### config.mk
export PLATFORM = ihp-sg13g2
export DESIGN_NAME = vme_iack_controller
export DESIGN_NICKNAME = d
export VERILOG_FILES = /design/src/rtl/vme_iack_controller.sv
export SDC_FILE = /design/constraint.sdc
export NUM_CORES = 1
export LEC_CHECK = 0
export BUFFER_PORTS_ARGS = -buffer_cell sg13g2_buf_2
export CORE_AREA = 20 20 105 108
export DETAILED_ROUTE_END_ITERATION = 16
export DIE_AREA = 0 0 125 128
export GPL_TIMING_DRIVEN = 0
export PLACE_DENSITY = 0.79
export SLEW_MARGIN = 40
export SYNTH_ARGS = -nofsm -noshare
export SYNTH_HDL_FRONTEND = slang
export SYNTH_SLANG_ARGS = --single-unit
### constraint.sdc
create_clock -name clock -period 1.6 [get_ports clock]
set_clock_uncertainty 0.15 [all_clocks]
set_input_delay 0.08 -clock clock [delete_from_list [all_inputs] [get_ports clock]]
set_output_delay 0.08 -clock clock [all_outputs]
set_load 0.05 [all_outputs]
### src/rtl/vme_iack_controller.sv
// VME system-board interrupt handler: prioritises IRQ1..IRQ7 for the CPU and runs
// the bus interrupt-acknowledge cycle that fetches the status/ID vector.
module vme_iack_controller #(
    parameter int unsigned TIMEOUT_CYCLES  = 64,
    parameter logic [7:0]  SPURIOUS_VECTOR = 8'h18
) (
    input  logic       clock,
    input  logic       reset_n,
    input  logic [6:0] irq_n,
    output logic [2:0] ipl,
    input  logic       cpu_iack_req,
    output logic       cpu_iack_done,
    output logic [7:0] cpu_vector,
    output logic       cpu_berr,
    output logic       bus_req,
    input  logic       bus_grant,
    output logic       vme_iack_n,
    output logic       vme_as_n,
    output logic       vme_ds0_n,
    output logic [2:0] vme_addr_level,
    input  logic [7:0] vme_data,
    input  logic       vme_dtack_n,
    input  logic       vme_berr_n
);

    localparam int unsigned TW = (TIMEOUT_CYCLES > 1) ? $clog2(TIMEOUT_CYCLES) : 1;
    localparam logic [TW-1:0] TIMER_LAST = TW'(TIMEOUT_CYCLES - 1);

    typedef enum logic [2:0] {
        S_IDLE    = 3'd0,
        S_REQ_BUS = 3'd1,
        S_ADDR    = 3'd2,
        S_STROBE  = 3'd3,
        S_WAIT    = 3'd4,
        S_RELEASE = 3'd5
    } state_t;

    state_t        state;
    logic [TW-1:0] timer;
    logic [2:0]    level;
    logic [6:0]    irq_meta;
    logic [6:0]    irq_sync;
    logic          dtack_meta;
    logic          dtack_sync;
    logic          berr_meta;
    logic          berr_sync;
    logic [2:0]    ipl_next_c;
    logic          timer_last_c;

    // Highest-numbered asserted IRQ wins; ascending scan lets the top level overwrite.
    always_comb begin
        ipl_next_c = 3'd0;
        for (int i = 0; i < 7; i++) begin
            if (!irq_sync[i]) ipl_next_c = 3'(i + 1);
        end
    end

    assign timer_last_c = (timer == TIMER_LAST);

    always_ff @(posedge clock or negedge reset_n) begin
        if (!reset_n) begin
            state          <= S_IDLE;
            timer          <= '0;
            level          <= 3'd0;
            irq_meta       <= '1;
            irq_sync       <= '1;
            dtack_meta     <= 1'b1;
            dtack_sync     <= 1'b1;
            berr_meta      <= 1'b1;
            berr_sync      <= 1'b1;
            ipl            <= 3'd0;
            bus_req        <= 1'b0;
            vme_iack_n     <= 1'b1;
            vme_as_n       <= 1'b1;
            vme_ds0_n      <= 1'b1;
            vme_addr_level <= 3'd0;
            cpu_iack_done  <= 1'b0;
            cpu_vector     <= 8'h00;
            cpu_berr       <= 1'b0;
        end else begin
            irq_meta      <= irq_n;
            irq_sync      <= irq_meta;
            dtack_meta    <= vme_dtack_n;
            dtack_sync    <= dtack_meta;
            berr_meta     <= vme_berr_n;
            berr_sync     <= berr_meta;
            ipl           <= ipl_next_c;
            cpu_iack_done <= 1'b0;

            case (state)
                S_IDLE: begin
                    vme_iack_n     <= 1'b1;
                    vme_as_n       <= 1'b1;
                    vme_ds0_n      <= 1'b1;
                    vme_addr_level <= 3'd0;
                    if (cpu_iack_req) begin
                        if (ipl != 3'd0) begin
                            level   <= ipl;
                            bus_req <= 1'b1;
                            state   <= S_REQ_BUS;
                        end else begin
                            cpu_iack_done <= 1'b1;
                            cpu_vector    <= SPURIOUS_VECTOR;
                            cpu_berr      <= 1'b1;
                        end
                    end
                end
                S_REQ_BUS: begin
                    bus_req <= 1'b1;
                    if (bus_grant) begin
                        vme_addr_level <= level;
                        vme_iack_n     <= 1'b0;
                        state          <= S_ADDR;
                    end
                end
                S_ADDR: begin
                    vme_as_n <= 1'b0;
                    state    <= S_STROBE;
                end
                S_STROBE: begin
                    vme_ds0_n <= 1'b0;
                    timer     <= '0;
                    state     <= S_WAIT;
                end
                S_WAIT: begin
                    timer <= timer + TW'(1);
                    if (!berr_sync || !dtack_sync || timer_last_c) begin
                        // BERR outranks DTACK; DTACK outranks a coincident timeout.
                        if (!berr_sync) begin
                            cpu_vector <= SPURIOUS_VECTOR;
                            cpu_berr   <= 1'b1;
                        end else if (!dtack_sync) begin
                            cpu_vector <= vme_data;
                            cpu_berr   <= 1'b0;
                        end else begin
                            cpu_vector <= SPURIOUS_VECTOR;
                            cpu_berr   <= 1'b1;
                        end
                        vme_iack_n <= 1'b1;
                        vme_as_n   <= 1'b1;
                        vme_ds0_n  <= 1'b1;
                        timer      <= '0;
                        state      <= S_RELEASE;
                    end
                end
                S_RELEASE: begin
                    timer <= timer + TW'(1);
                    if ((dtack_sync && berr_sync) || timer_last_c) begin
                        cpu_iack_done <= 1'b1;
                        bus_req       <= 1'b0;
                        timer         <= '0;
                        state         <= S_IDLE;
                    end
                end
                default: begin
                    bus_req        <= 1'b0;
                    vme_iack_n     <= 1'b1;
                    vme_as_n       <= 1'b1;
                    vme_ds0_n      <= 1'b1;
                    vme_addr_level <= 3'd0;
                    timer          <= '0;
                    state          <= S_IDLE;
                end
            endcase
        end
    end

endmodule

==> results of run 1 <==
-- synth_stat cells --
master	count
a21o_1	7
a21oi_1	8
a221oi_1	5
a22oi_1	5
and2_1	4
and4_1	1
buf_1	3
buf_2	1
buf_4	1
dfrbpq_1	50
inv_1	27
mux2_1	5
nand2_1	15
nand2_2	1
nand2b_1	4
nand3_1	4
nand4_1	4
nor2_1	20
nor2b_1	5
nor3_1	6
nor3_2	1
o21ai_1	17
or2_1	3
or3_1	2
or4_1	1
xnor2_1	1
xor2_1	3
-- how the worst max path moves through the flow --
stage,startpoint,cells after the start,endpoint
after floorplan,ipl[0]$_DFF_PN0_,4,cpu_vector[0]$_DFFE_PN0P_
after global placement,ipl[1]$_DFF_PN0_,4,cpu_vector[0]$_DFFE_PN0P_
after detailed placement,ipl[1]$_DFF_PN0_,4,cpu_vector[2]$_DFFE_PN0P_
after CTS,ipl[1]$_DFF_PN0_,4,cpu_vector[6]$_DFFE_PN0P_
after global routing,state[2]$_DFFE_PN0P_,6,cpu_vector[2]$_DFFE_PN0P_
final,ipl[1]$_DFF_PN0_,4,cpu_vector[2]$_DFFE_PN0P_
-- worst register-to-register path, stage delays in order, from the launching register on --
cell and delay, ns:
dfrbpq_1 0.20, nor3_1 0.31, nand2_2 0.15, a221oi_1 0.43, o21ai_1 0.11
-- routing by layer --
metal / GRT usage / part of all wire / wire [microns] / up-vias
Metal2: 0.161 / 0.57 / 3800 / 712
Metal4: 0.000302 / 0.012 / 79 / 0
Metal1: - / - / - / 897
Metal5: 0 / 0 / 0 / -
Metal3: 0.0892 / 0.41 / 2740 / 21
-- stage by stage --
step | area, sq um | utilization | setup WS, ns | power (W)
floorplan | 3850 | - | 0.269 | 0.00294
global placement | 4210 | 0.599 | 0.169 | 0.00320
detailed placement | 4310 | 0.614 | 0.0980 | 0.00327
CTS | 4790 | 0.681 | 0.100 | 0.00378
global route | 4790 | 0.681 | 0.0103 | 0.00393
finish | 4790 | 0.681 | 0.118 | 0.00376
-- sequential cells by signal (all words and copies together) (netlist names) --
name / count
state: 3
vme_addr_level: 3
berr_meta: 1
vme_iack_n: 1
dtack_meta: 1
irq_meta: 7
cpu_berr: 1
cpu_iack_done: 1
ipl: 3
level: 3
bus_req: 1
dtack_sync: 1
vme_as_n: 1
timer: 6
cpu_vector: 8
irq_sync: 7
berr_sync: 1
vme_ds0_n: 1
-- timing repair --
action / in CTS / in global routing
endpoints found under the hold margin: 20 / 0
hold buffers: 19 / 0
endpoints found under the setup margin: 0 / 0
-- cell families (layout without fill, tap and decap cells) --
kind of cell / count (synthesis) / count (layout) / synth area share
XOR/XNOR: 4 / 4 / 0.0151
buffers and inverters: 32 / 120 / 0.0500
AND/OR/NAND/NOR: 71 / 71 / 0.160
flip-flops: 50 / 50 / 0.637
multiplexers: 5 / 5 / 0.0236
AO/OA/AOI/OAI: 42 / 42 / 0.115
-- cell type report --
cell class	count	area share
inverters	27	0.0307
clock inverters	6	0.00682
flip-flops and latches	50	0.512
clock buffers	9	0.0273
plain buffers	5	0.00948
multi-input cells	122	0.252
repair buffers	73	0.162
-- power by group --
group | internal [W] | total (W) | switching, W
Combinational | 0.000404 | 0.00110 | 0.000692
Sequential | 0.00205 | 0.00218 | 0.000129
Clock | 0.000218 | 0.000483 | 0.000264
==> impl_metrics.ini, run 1 <==
[global_route]
overflow = 0
grt_pass1_vias = 1681
grt_pass1_wl_microns = 10500
gr-usage-all-layers = 0.0601
antenna_found_initial = 0
grt_max_degree = 9

[setup_path]
rr_endpoint = cpu_vector[2]$_DFFE_PN0P_
cpPeakStageDelay_ns = 0.43
cp.arrival_ns = 1.44
crit_path_max_fanout = 6
cp_slowest_cell = a221oi_1
rr_startpoint = ipl[1]$_DFF_PN0_
r2r_slack_ns = 0.12
worstSetupStartpointType = flop
endpoint_kind = flop
path_buf_inv = 0
path_class = reg2reg
worstRegToRegCells = 4
path_delay_family = compound AO/OA/AOI/OAI gates
crit_chain = nor3_1, nand2_2, a221oi_1, o21ai_1
cp.required_ns = 1.55

[clocking]
postCtsSetupRepairBufs = 0
clock-sinks = 50
clk_latency_ns = 0.23
cts_buffers = 9
cts_tree = built
cts_buffer_depth = 2
cts_resized = 0
cts_max_level = 3
clkTransAtPathRegs_ns = 0.05
cts-root-buf = buf_4

[detailed_routing]
drt.antenna.violating_nets = 0
drt_first_pass_iters = 4
remaining_drc_errors = 0
drtIter0Drc = 51
vias = 1630
wl_per_cell_microns = 22.7
vias_per_cell = 5.58
drt_wl_total_microns = 6620

[floorplanning]
die_h_microns = 128
start_util = 0.548
taps = 0
chipWidth_microns = 125
io_pins = 41
placement_rows = 22
core_sq_mm = 0.00703
dieArea_sq_mm = 0.0160

[synth]
ys_ff_latch = 50
yosys_warnings = 1
synth_top_cell_area_share = 0.637
synth.net_count = 225
yosysUniqueCellTypes = 27
syn_area_per_cell_sq_um = 18.9
synth_sequential_area_ratio = 0.637
yosys.area.top_type = dfrbpq_1
synthTopCellsByArea = dfrbpq_1, o21ai_1, inv_1
syn-cell-area_sq_mm = 0.00385
postSynthCellCount = 204

[timing]
max_slew.worst_pin.slew_ns = 0.457
min_period_over_period = 0.926
rsz0062_at_grt = no
slew_headroom = 0.818
period_needed_ns = 1.48
holdWs_ns = 0.0307
drv_slew = 0
finalSetupViolations = 0
tns_ns = 0
drv_fanout = 0
hold_viol_final = 0
max_freq_mhz = 675

[layout]
nets = 309
seq_area_sq_mm = 0.00245
diodes = 0
finalNonFillerCells = 292
drive_gt1_frac = 0.182
multi_input_area_sq_mm = 0.00121
layout_common_cells = dfrbpq_1, buf_2, inv_1, nor2_1, dlygate4sd3_1
fillCellCount = 314
area_growth_pct = 24.4
mostFrequentLayoutCell = dfrbpq_1

[pwr]
cellPowerDensity_mw_per_mm2 = 785
power_leakage_nw = 174
irDropWorstVdd_mv = 8.03

[job]
maxCapViolations = 0

[placed_design]
dp_cells = 258
dp_hpwl_microns = 4720
io_buffer_count = 40
place_congestion = 0.494

[status]
status = complete, no violations

[hold_path]
hold_class = in2async
No activity file was read; power rests on OpenSTA's default activity.
==> inputs of run 2 (changes only) <==
--- a/config.mk
+++ b/config.mk
@@ -11,6 +11,7 @@
 export DIE_AREA = 0 0 125 128
 export GPL_TIMING_DRIVEN = 0
 export PLACE_DENSITY = 0.79
+export SETUP_SLACK_MARGIN = 0.2
 export SLEW_MARGIN = 40
 export SYNTH_ARGS = -nofsm -noshare
 export SYNTH_HDL_FRONTEND = slang
==> impl_metrics.ini, run 2 (synthesis gave the netlist of run 1 again) <==
[setup_path]
rr_startpoint = timer[0]$_DFFE_PN0N_
r2r_slack_ns = 0.27
cp.arrival_ns = 1.30
path_class = reg2reg
endpoint_kind = flop
worstRegToRegCells = 6
crit_path_max_fanout = 7
cp.required_ns = 1.57
worstSetupStartpointType = flop
rr_endpoint = cpu_vector[2]$_DFFE_PN0P_

[pwr]
power_w = 0.00377
cellPowerDensity_mw_per_mm2 = 786
irDropWorstVdd_mv = 8.02
power_leakage_nw = 174

[global_route]
grt_pass1_vias = 1684
antenna_found_initial = 0
overflow = 0
grt.busiest_layer = Metal2
grt_max_degree = 9
grt_pass1_wl_microns = 10500
metal2_usage = 0.161
grtUsagemetal3 = 0.0892
grt_use_metal4 = 0.000302
gr-usage-all-layers = 0.0601

[floorplanning]
io_pins = 41
die_h_microns = 128
placement_rows = 22
dieArea_sq_mm = 0.0160
taps = 0
start_util = 0.548
chipWidth_microns = 125
core_sq_mm = 0.00703

[layout]
largest_register_ffs = 8
finalNonFillerCells = 293
drive_gt1_frac = 0.191
layout_common_cells = dfrbpq_1, buf_2, inv_1, nor2_1, dlygate4sd3_1
reg_top3 = cpu_vector x8, irq_meta x7, irq_sync x7
fillCellCount = 314
multi_input_area_sq_mm = 0.00121
mostFrequentLayoutCell = dfrbpq_1
diodes = 0
area_growth_pct = 24.7
top_register = cpu_vector
seq_area_sq_mm = 0.00245
nets = 310

[clocking]
cts_max_level = 3
clkTransAtPathRegs_ns = 0.05
cts_buffers = 9
clock-sinks = 50
cts_tree = built
clk_latency_ns = 0.23
cts-root-buf = buf_4
cts_buffer_depth = 2

[timing]
slew_headroom = 0.862
drv_fanout = 0
max_slew.worst_pin.slew_ns = 0.345
period_needed_ns = 1.33
finalSetupViolations = 0
tns_ns = 0
min_period_over_period = 0.834
max_freq_mhz = 749
hold_viol_final = 0
rsz0062_at_grt = no
drv_slew = 0

[placed_design]
dp_hpwl_microns = 4720
dp_cells = 258
place_congestion = 0.494
io_buffer_count = 40

[detailed_routing]
vias = 1635
drt.antenna.violating_nets = 0
remaining_drc_errors = 0
vias_per_cell = 5.58
drtIter0Drc = 57
drt_wl_total_microns = 6610
wl_per_cell_microns = 22.6
drt_first_pass_iters = 4

[job]
maxCapViolations = 0

[hold_path]
hold_class = in2async

[status]
status = complete, no violations
## run 2: cell types whose count changed in the layout (fill, tap and decap cells not counted)
cell / previous run / this run
inv_2: 0 / 1
inv_1: 33 / 32
buf_1: 17 / 16
buf_2: 41 / 43
## run 2: power breakdown
part / switching [W] / internal [W]
Sequential: 0.000129 / 0.00205
Combinational: 0.000699 / 0.000412
Clock: 0.000264 / 0.000218
Total: 0.00109 / 0.00268
## run 2: repair_timing
action | 4_1_cts | 5_1_grt
pin swaps | 1 | 0
hold endpoints to repair | 20 | 0
setup buffers | 1 | 0
hold buffers | 19 | 0
gates resized for setup | 0 | 2
endpoints found under the setup margin | 6 | 8
## run 2: per-layer routing
layer,routed length (microns),vias up
Metal1,-,899
Metal2,3780,716
Metal3,2760,20
Metal4,76,0
Metal5,0,-
## run 2: metrics by stage
step | hold WS [ns] | utilization | cell area [sq um] | setup WS, ns
2_1_floorplan | -0.0192 | - | 3850 | 0.269
3_3_place_gp | 0.0340 | 0.599 | 4210 | 0.169
3_5_place_dp | 0.0342 | 0.614 | 4310 | 0.0980
4_1_cts | 0.0243 | 0.683 | 4800 | 0.234
5_1_grt | 0.0224 | 0.683 | 4800 | 0.218
6_report | 0.0312 | 0.683 | 4800 | 0.266
## run 2: critical path, stage by stage, from the launching register on
cell and delay [ns]:
dfrbpq_1 0.25, nand4_1 0.20, or2_1 0.15, buf_4 0.09
a221oi_1 0.16, buf_2 0.16, o21ai_1 0.07
## run 2: cell type report
class	instances	share of cell area
clock inverter	6	0.00681
multi-input combinational	122	0.251
clock buffer	9	0.0272
timing repair buffer	74	0.164
inverter	27	0.0310
buffer	5	0.00945
sequential	50	0.510
## run 2: worst max-delay path by stage
| stage | startpoint | to | slack (ns) |
|---|---|---|---|
| after floorplan | ipl[0]$_DFF_PN0_ | cpu_vector[0]$_DFFE_PN0P_ | 0.27 |
| after global placement | ipl[1]$_DFF_PN0_ | cpu_vector[0]$_DFFE_PN0P_ | 0.17 |
| after detailed placement | ipl[1]$_DFF_PN0_ | cpu_vector[2]$_DFFE_PN0P_ | 0.1 |
| after CTS | state[2]$_DFFE_PN0P_ | cpu_vector[6]$_DFFE_PN0P_ | 0.23 |
| after global routing | timer[0]$_DFFE_PN0N_ | cpu_vector[2]$_DFFE_PN0P_ | 0.22 |
| final | timer[0]$_DFFE_PN0N_ | cpu_vector[2]$_DFFE_PN0P_ | 0.27 |
==> inputs of run 3 (changes only) <==
--- a/config.mk
+++ b/config.mk
@@ -6,11 +6,11 @@
 export NUM_CORES = 1
 export LEC_CHECK = 0
 export BUFFER_PORTS_ARGS = -buffer_cell sg13g2_buf_2
-export CORE_AREA = 20 20 105 108
+export CORE_AREA = 20 20 110 113
 export DETAILED_ROUTE_END_ITERATION = 16
-export DIE_AREA = 0 0 125 128
+export DIE_AREA = 0 0 130 133
 export GPL_TIMING_DRIVEN = 0
-export PLACE_DENSITY = 0.79
+export PLACE_DENSITY = 0.74
 export SETUP_SLACK_MARGIN = 0.2
 export SLEW_MARGIN = 40
 export SYNTH_ARGS = -nofsm -noshare
==> constraint.sdc (replaced) <==
create_clock -name clock -period 1.2 [get_ports clock]
set_clock_uncertainty 0.15 [all_clocks]
set_input_delay 0.06 -clock clock [delete_from_list [all_inputs] [get_ports clock]]
set_output_delay 0.06 -clock clock [all_outputs]
set_load 0.05 [all_outputs]
==> impl_metrics.ini, run 3 (synthesis gave the netlist of run 1 again) <==
[clocking]
clkTransAtPathRegs_ns = 0.05
cts_buffers = 9
clock-sinks = 50
cts-root-buf = buf_4
clk_latency_ns = 0.24
cts_tree = built
cts_max_level = 3
cts_buffer_depth = 2

[layout]
final_area_sq_mm = 0.00506
largest_register_ffs = 8
drive_gt1_frac = 0.269
mostFrequentLayoutCell = buf_2
layout_common_cells = buf_2, dfrbpq_1, inv_1, buf_1, dlygate4sd3_1
diodes = 0
nets = 325
top_register = cpu_vector
reg_top3 = cpu_vector x8, irq_meta x7, irq_sync x7
area_growth_pct = 31.5

[timing]
tns_ns = 0
rsz0062_at_grt = yes
hold_viol_final = 0
max_slew.worst_pin.slew_ns = 0.241
finalSetupViolations = 0
drv_fanout = 0
min_period_over_period = 0.987
max_freq_mhz = 845
period_needed_ns = 1.18
drv_slew = 0
slew_headroom = 0.904

[setup_path]
worstRegToRegCells = 6
endpoint_kind = flop
path_class = reg2reg
worstSetupPathDepth = 6
cp.arrival_ns = 1.15
path_delay_family = simple AND/OR/NAND/NOR gates
path_buf_inv = 2
crit_path_max_fanout = 6
crit_chain = nand4_1, or2_1, buf_8, a221oi_1, buf_2, o21ai_1
cp_slowest_cell = dfrbpq_2
worstSetupStartpointType = flop
cpPeakStageDelay_ns = 0.20
cp.required_ns = 1.17

[placed_design]
dp_hpwl_microns = 4870
place_congestion = 0.509
io_buffer_count = 40
placed_area_sq_mm = 0.00433

[pwr]
irDropWorstVdd_mv = 7.40
power_leakage_nw = 211
power_w = 0.00527
cellPowerDensity_mw_per_mm2 = 1040

[detailed_routing]
drt_first_pass_iters = 4
drt_wl_total_microns = 7030
drt.antenna.violating_nets = 0
vias = 1728
drtIter0Drc = 169
vias_per_cell = 5.61
wl_per_cell_microns = 22.8
remaining_drc_errors = 0

[global_route]
grt_pass1_wl_microns = 11100
antenna_found_initial = 0
grt_pass1_vias = 1747
overflow = 0
gr-usage-all-layers = 0.0578
grt_max_degree = 9

[floorplanning]
dieArea_sq_mm = 0.0173
chipWidth_microns = 130
die_h_microns = 133
start_util = 0.493
io_pins = 41
core_sq_mm = 0.00780
taps = 0
placement_rows = 23

[status]
status = complete, no violations

[hold_path]
hold_class = in2async

[job]
maxCapViolations = 0
[run 3: layer usage]
metal,vias up,GRT usage,wire length [microns]
Metal5,-,0,31
Metal4,4,0,195
Metal3,37,0.0876,2960
Metal2,758,0.153,3840
Metal1,929,-,-
[run 3: cell type report]
class	count	area, sq um
Clock inverter	6	32.7
Timing Repair Buffer	89	951
Sequential cell	50	2460
Multi-Input combinational cell	122	1260
Inverter	27	154
Clock buffer	9	131
Buffer	5	70.8
Fill cell	358	2740
[run 3: power by group]
part	total (W)	switching [W]	internal, W
registers	0.00291	0.000169	0.00274
clock network	0.000662	0.000371	0.000292
logic	0.00169	0.00100	0.000685
total	0.00527	0.00154	0.00372
[run 3: worst paths after layout]
check	slack, ns	from	endpoint
min in group clock	0.02	bus_grant	vme_iack_n$_DFFE_PN1P_
max in group asynchronous	0.28	reset_n	irq_meta[1]$_DFF_PN1_
setup reg to reg	0.02	timer[4]$_DFFE_PN0N_	cpu_vector[0]$_DFFE_PN0P_
setup / recovery	0.02	timer[4]$_DFFE_PN0N_	cpu_vector[0]$_DFFE_PN0P_
hold / removal	0.02	reset_n	state[2]$_DFFE_PN0P_
hold reg to reg	0.04	berr_meta$_DFF_PN1_	berr_sync$_DFF_PN1_
[run 3: repair_timing]
| action | 4_1_cts | 5_1_grt |
|---|---|---|
| hold endpoints to repair | 21 | 0 |
| setup buffers | 14 | 2 |
| gates resized for setup | 25 | 2 |
| hold buffers | 19 | 0 |
| setup endpoints to repair | 29 | 29 |
| pin swaps | 19 | 4 |
[run 3: through the flow]
stage | setup WS [ns] | utilization | hold slack [ns] | std cells
after floorplan | -0.0336 | - | -0.0392 | 204
after global placement | -0.250 | 0.542 | 0.0177 | 244
after detailed placement | -0.311 | 0.555 | 0.0184 | 258
after CTS | 0.0118 | 0.645 | 0.00833 | 306
after global routing | -0.0770 | 0.648 | 0.00848 | 308
final | 0.0162 | 0.648 | 0.0197 | 308
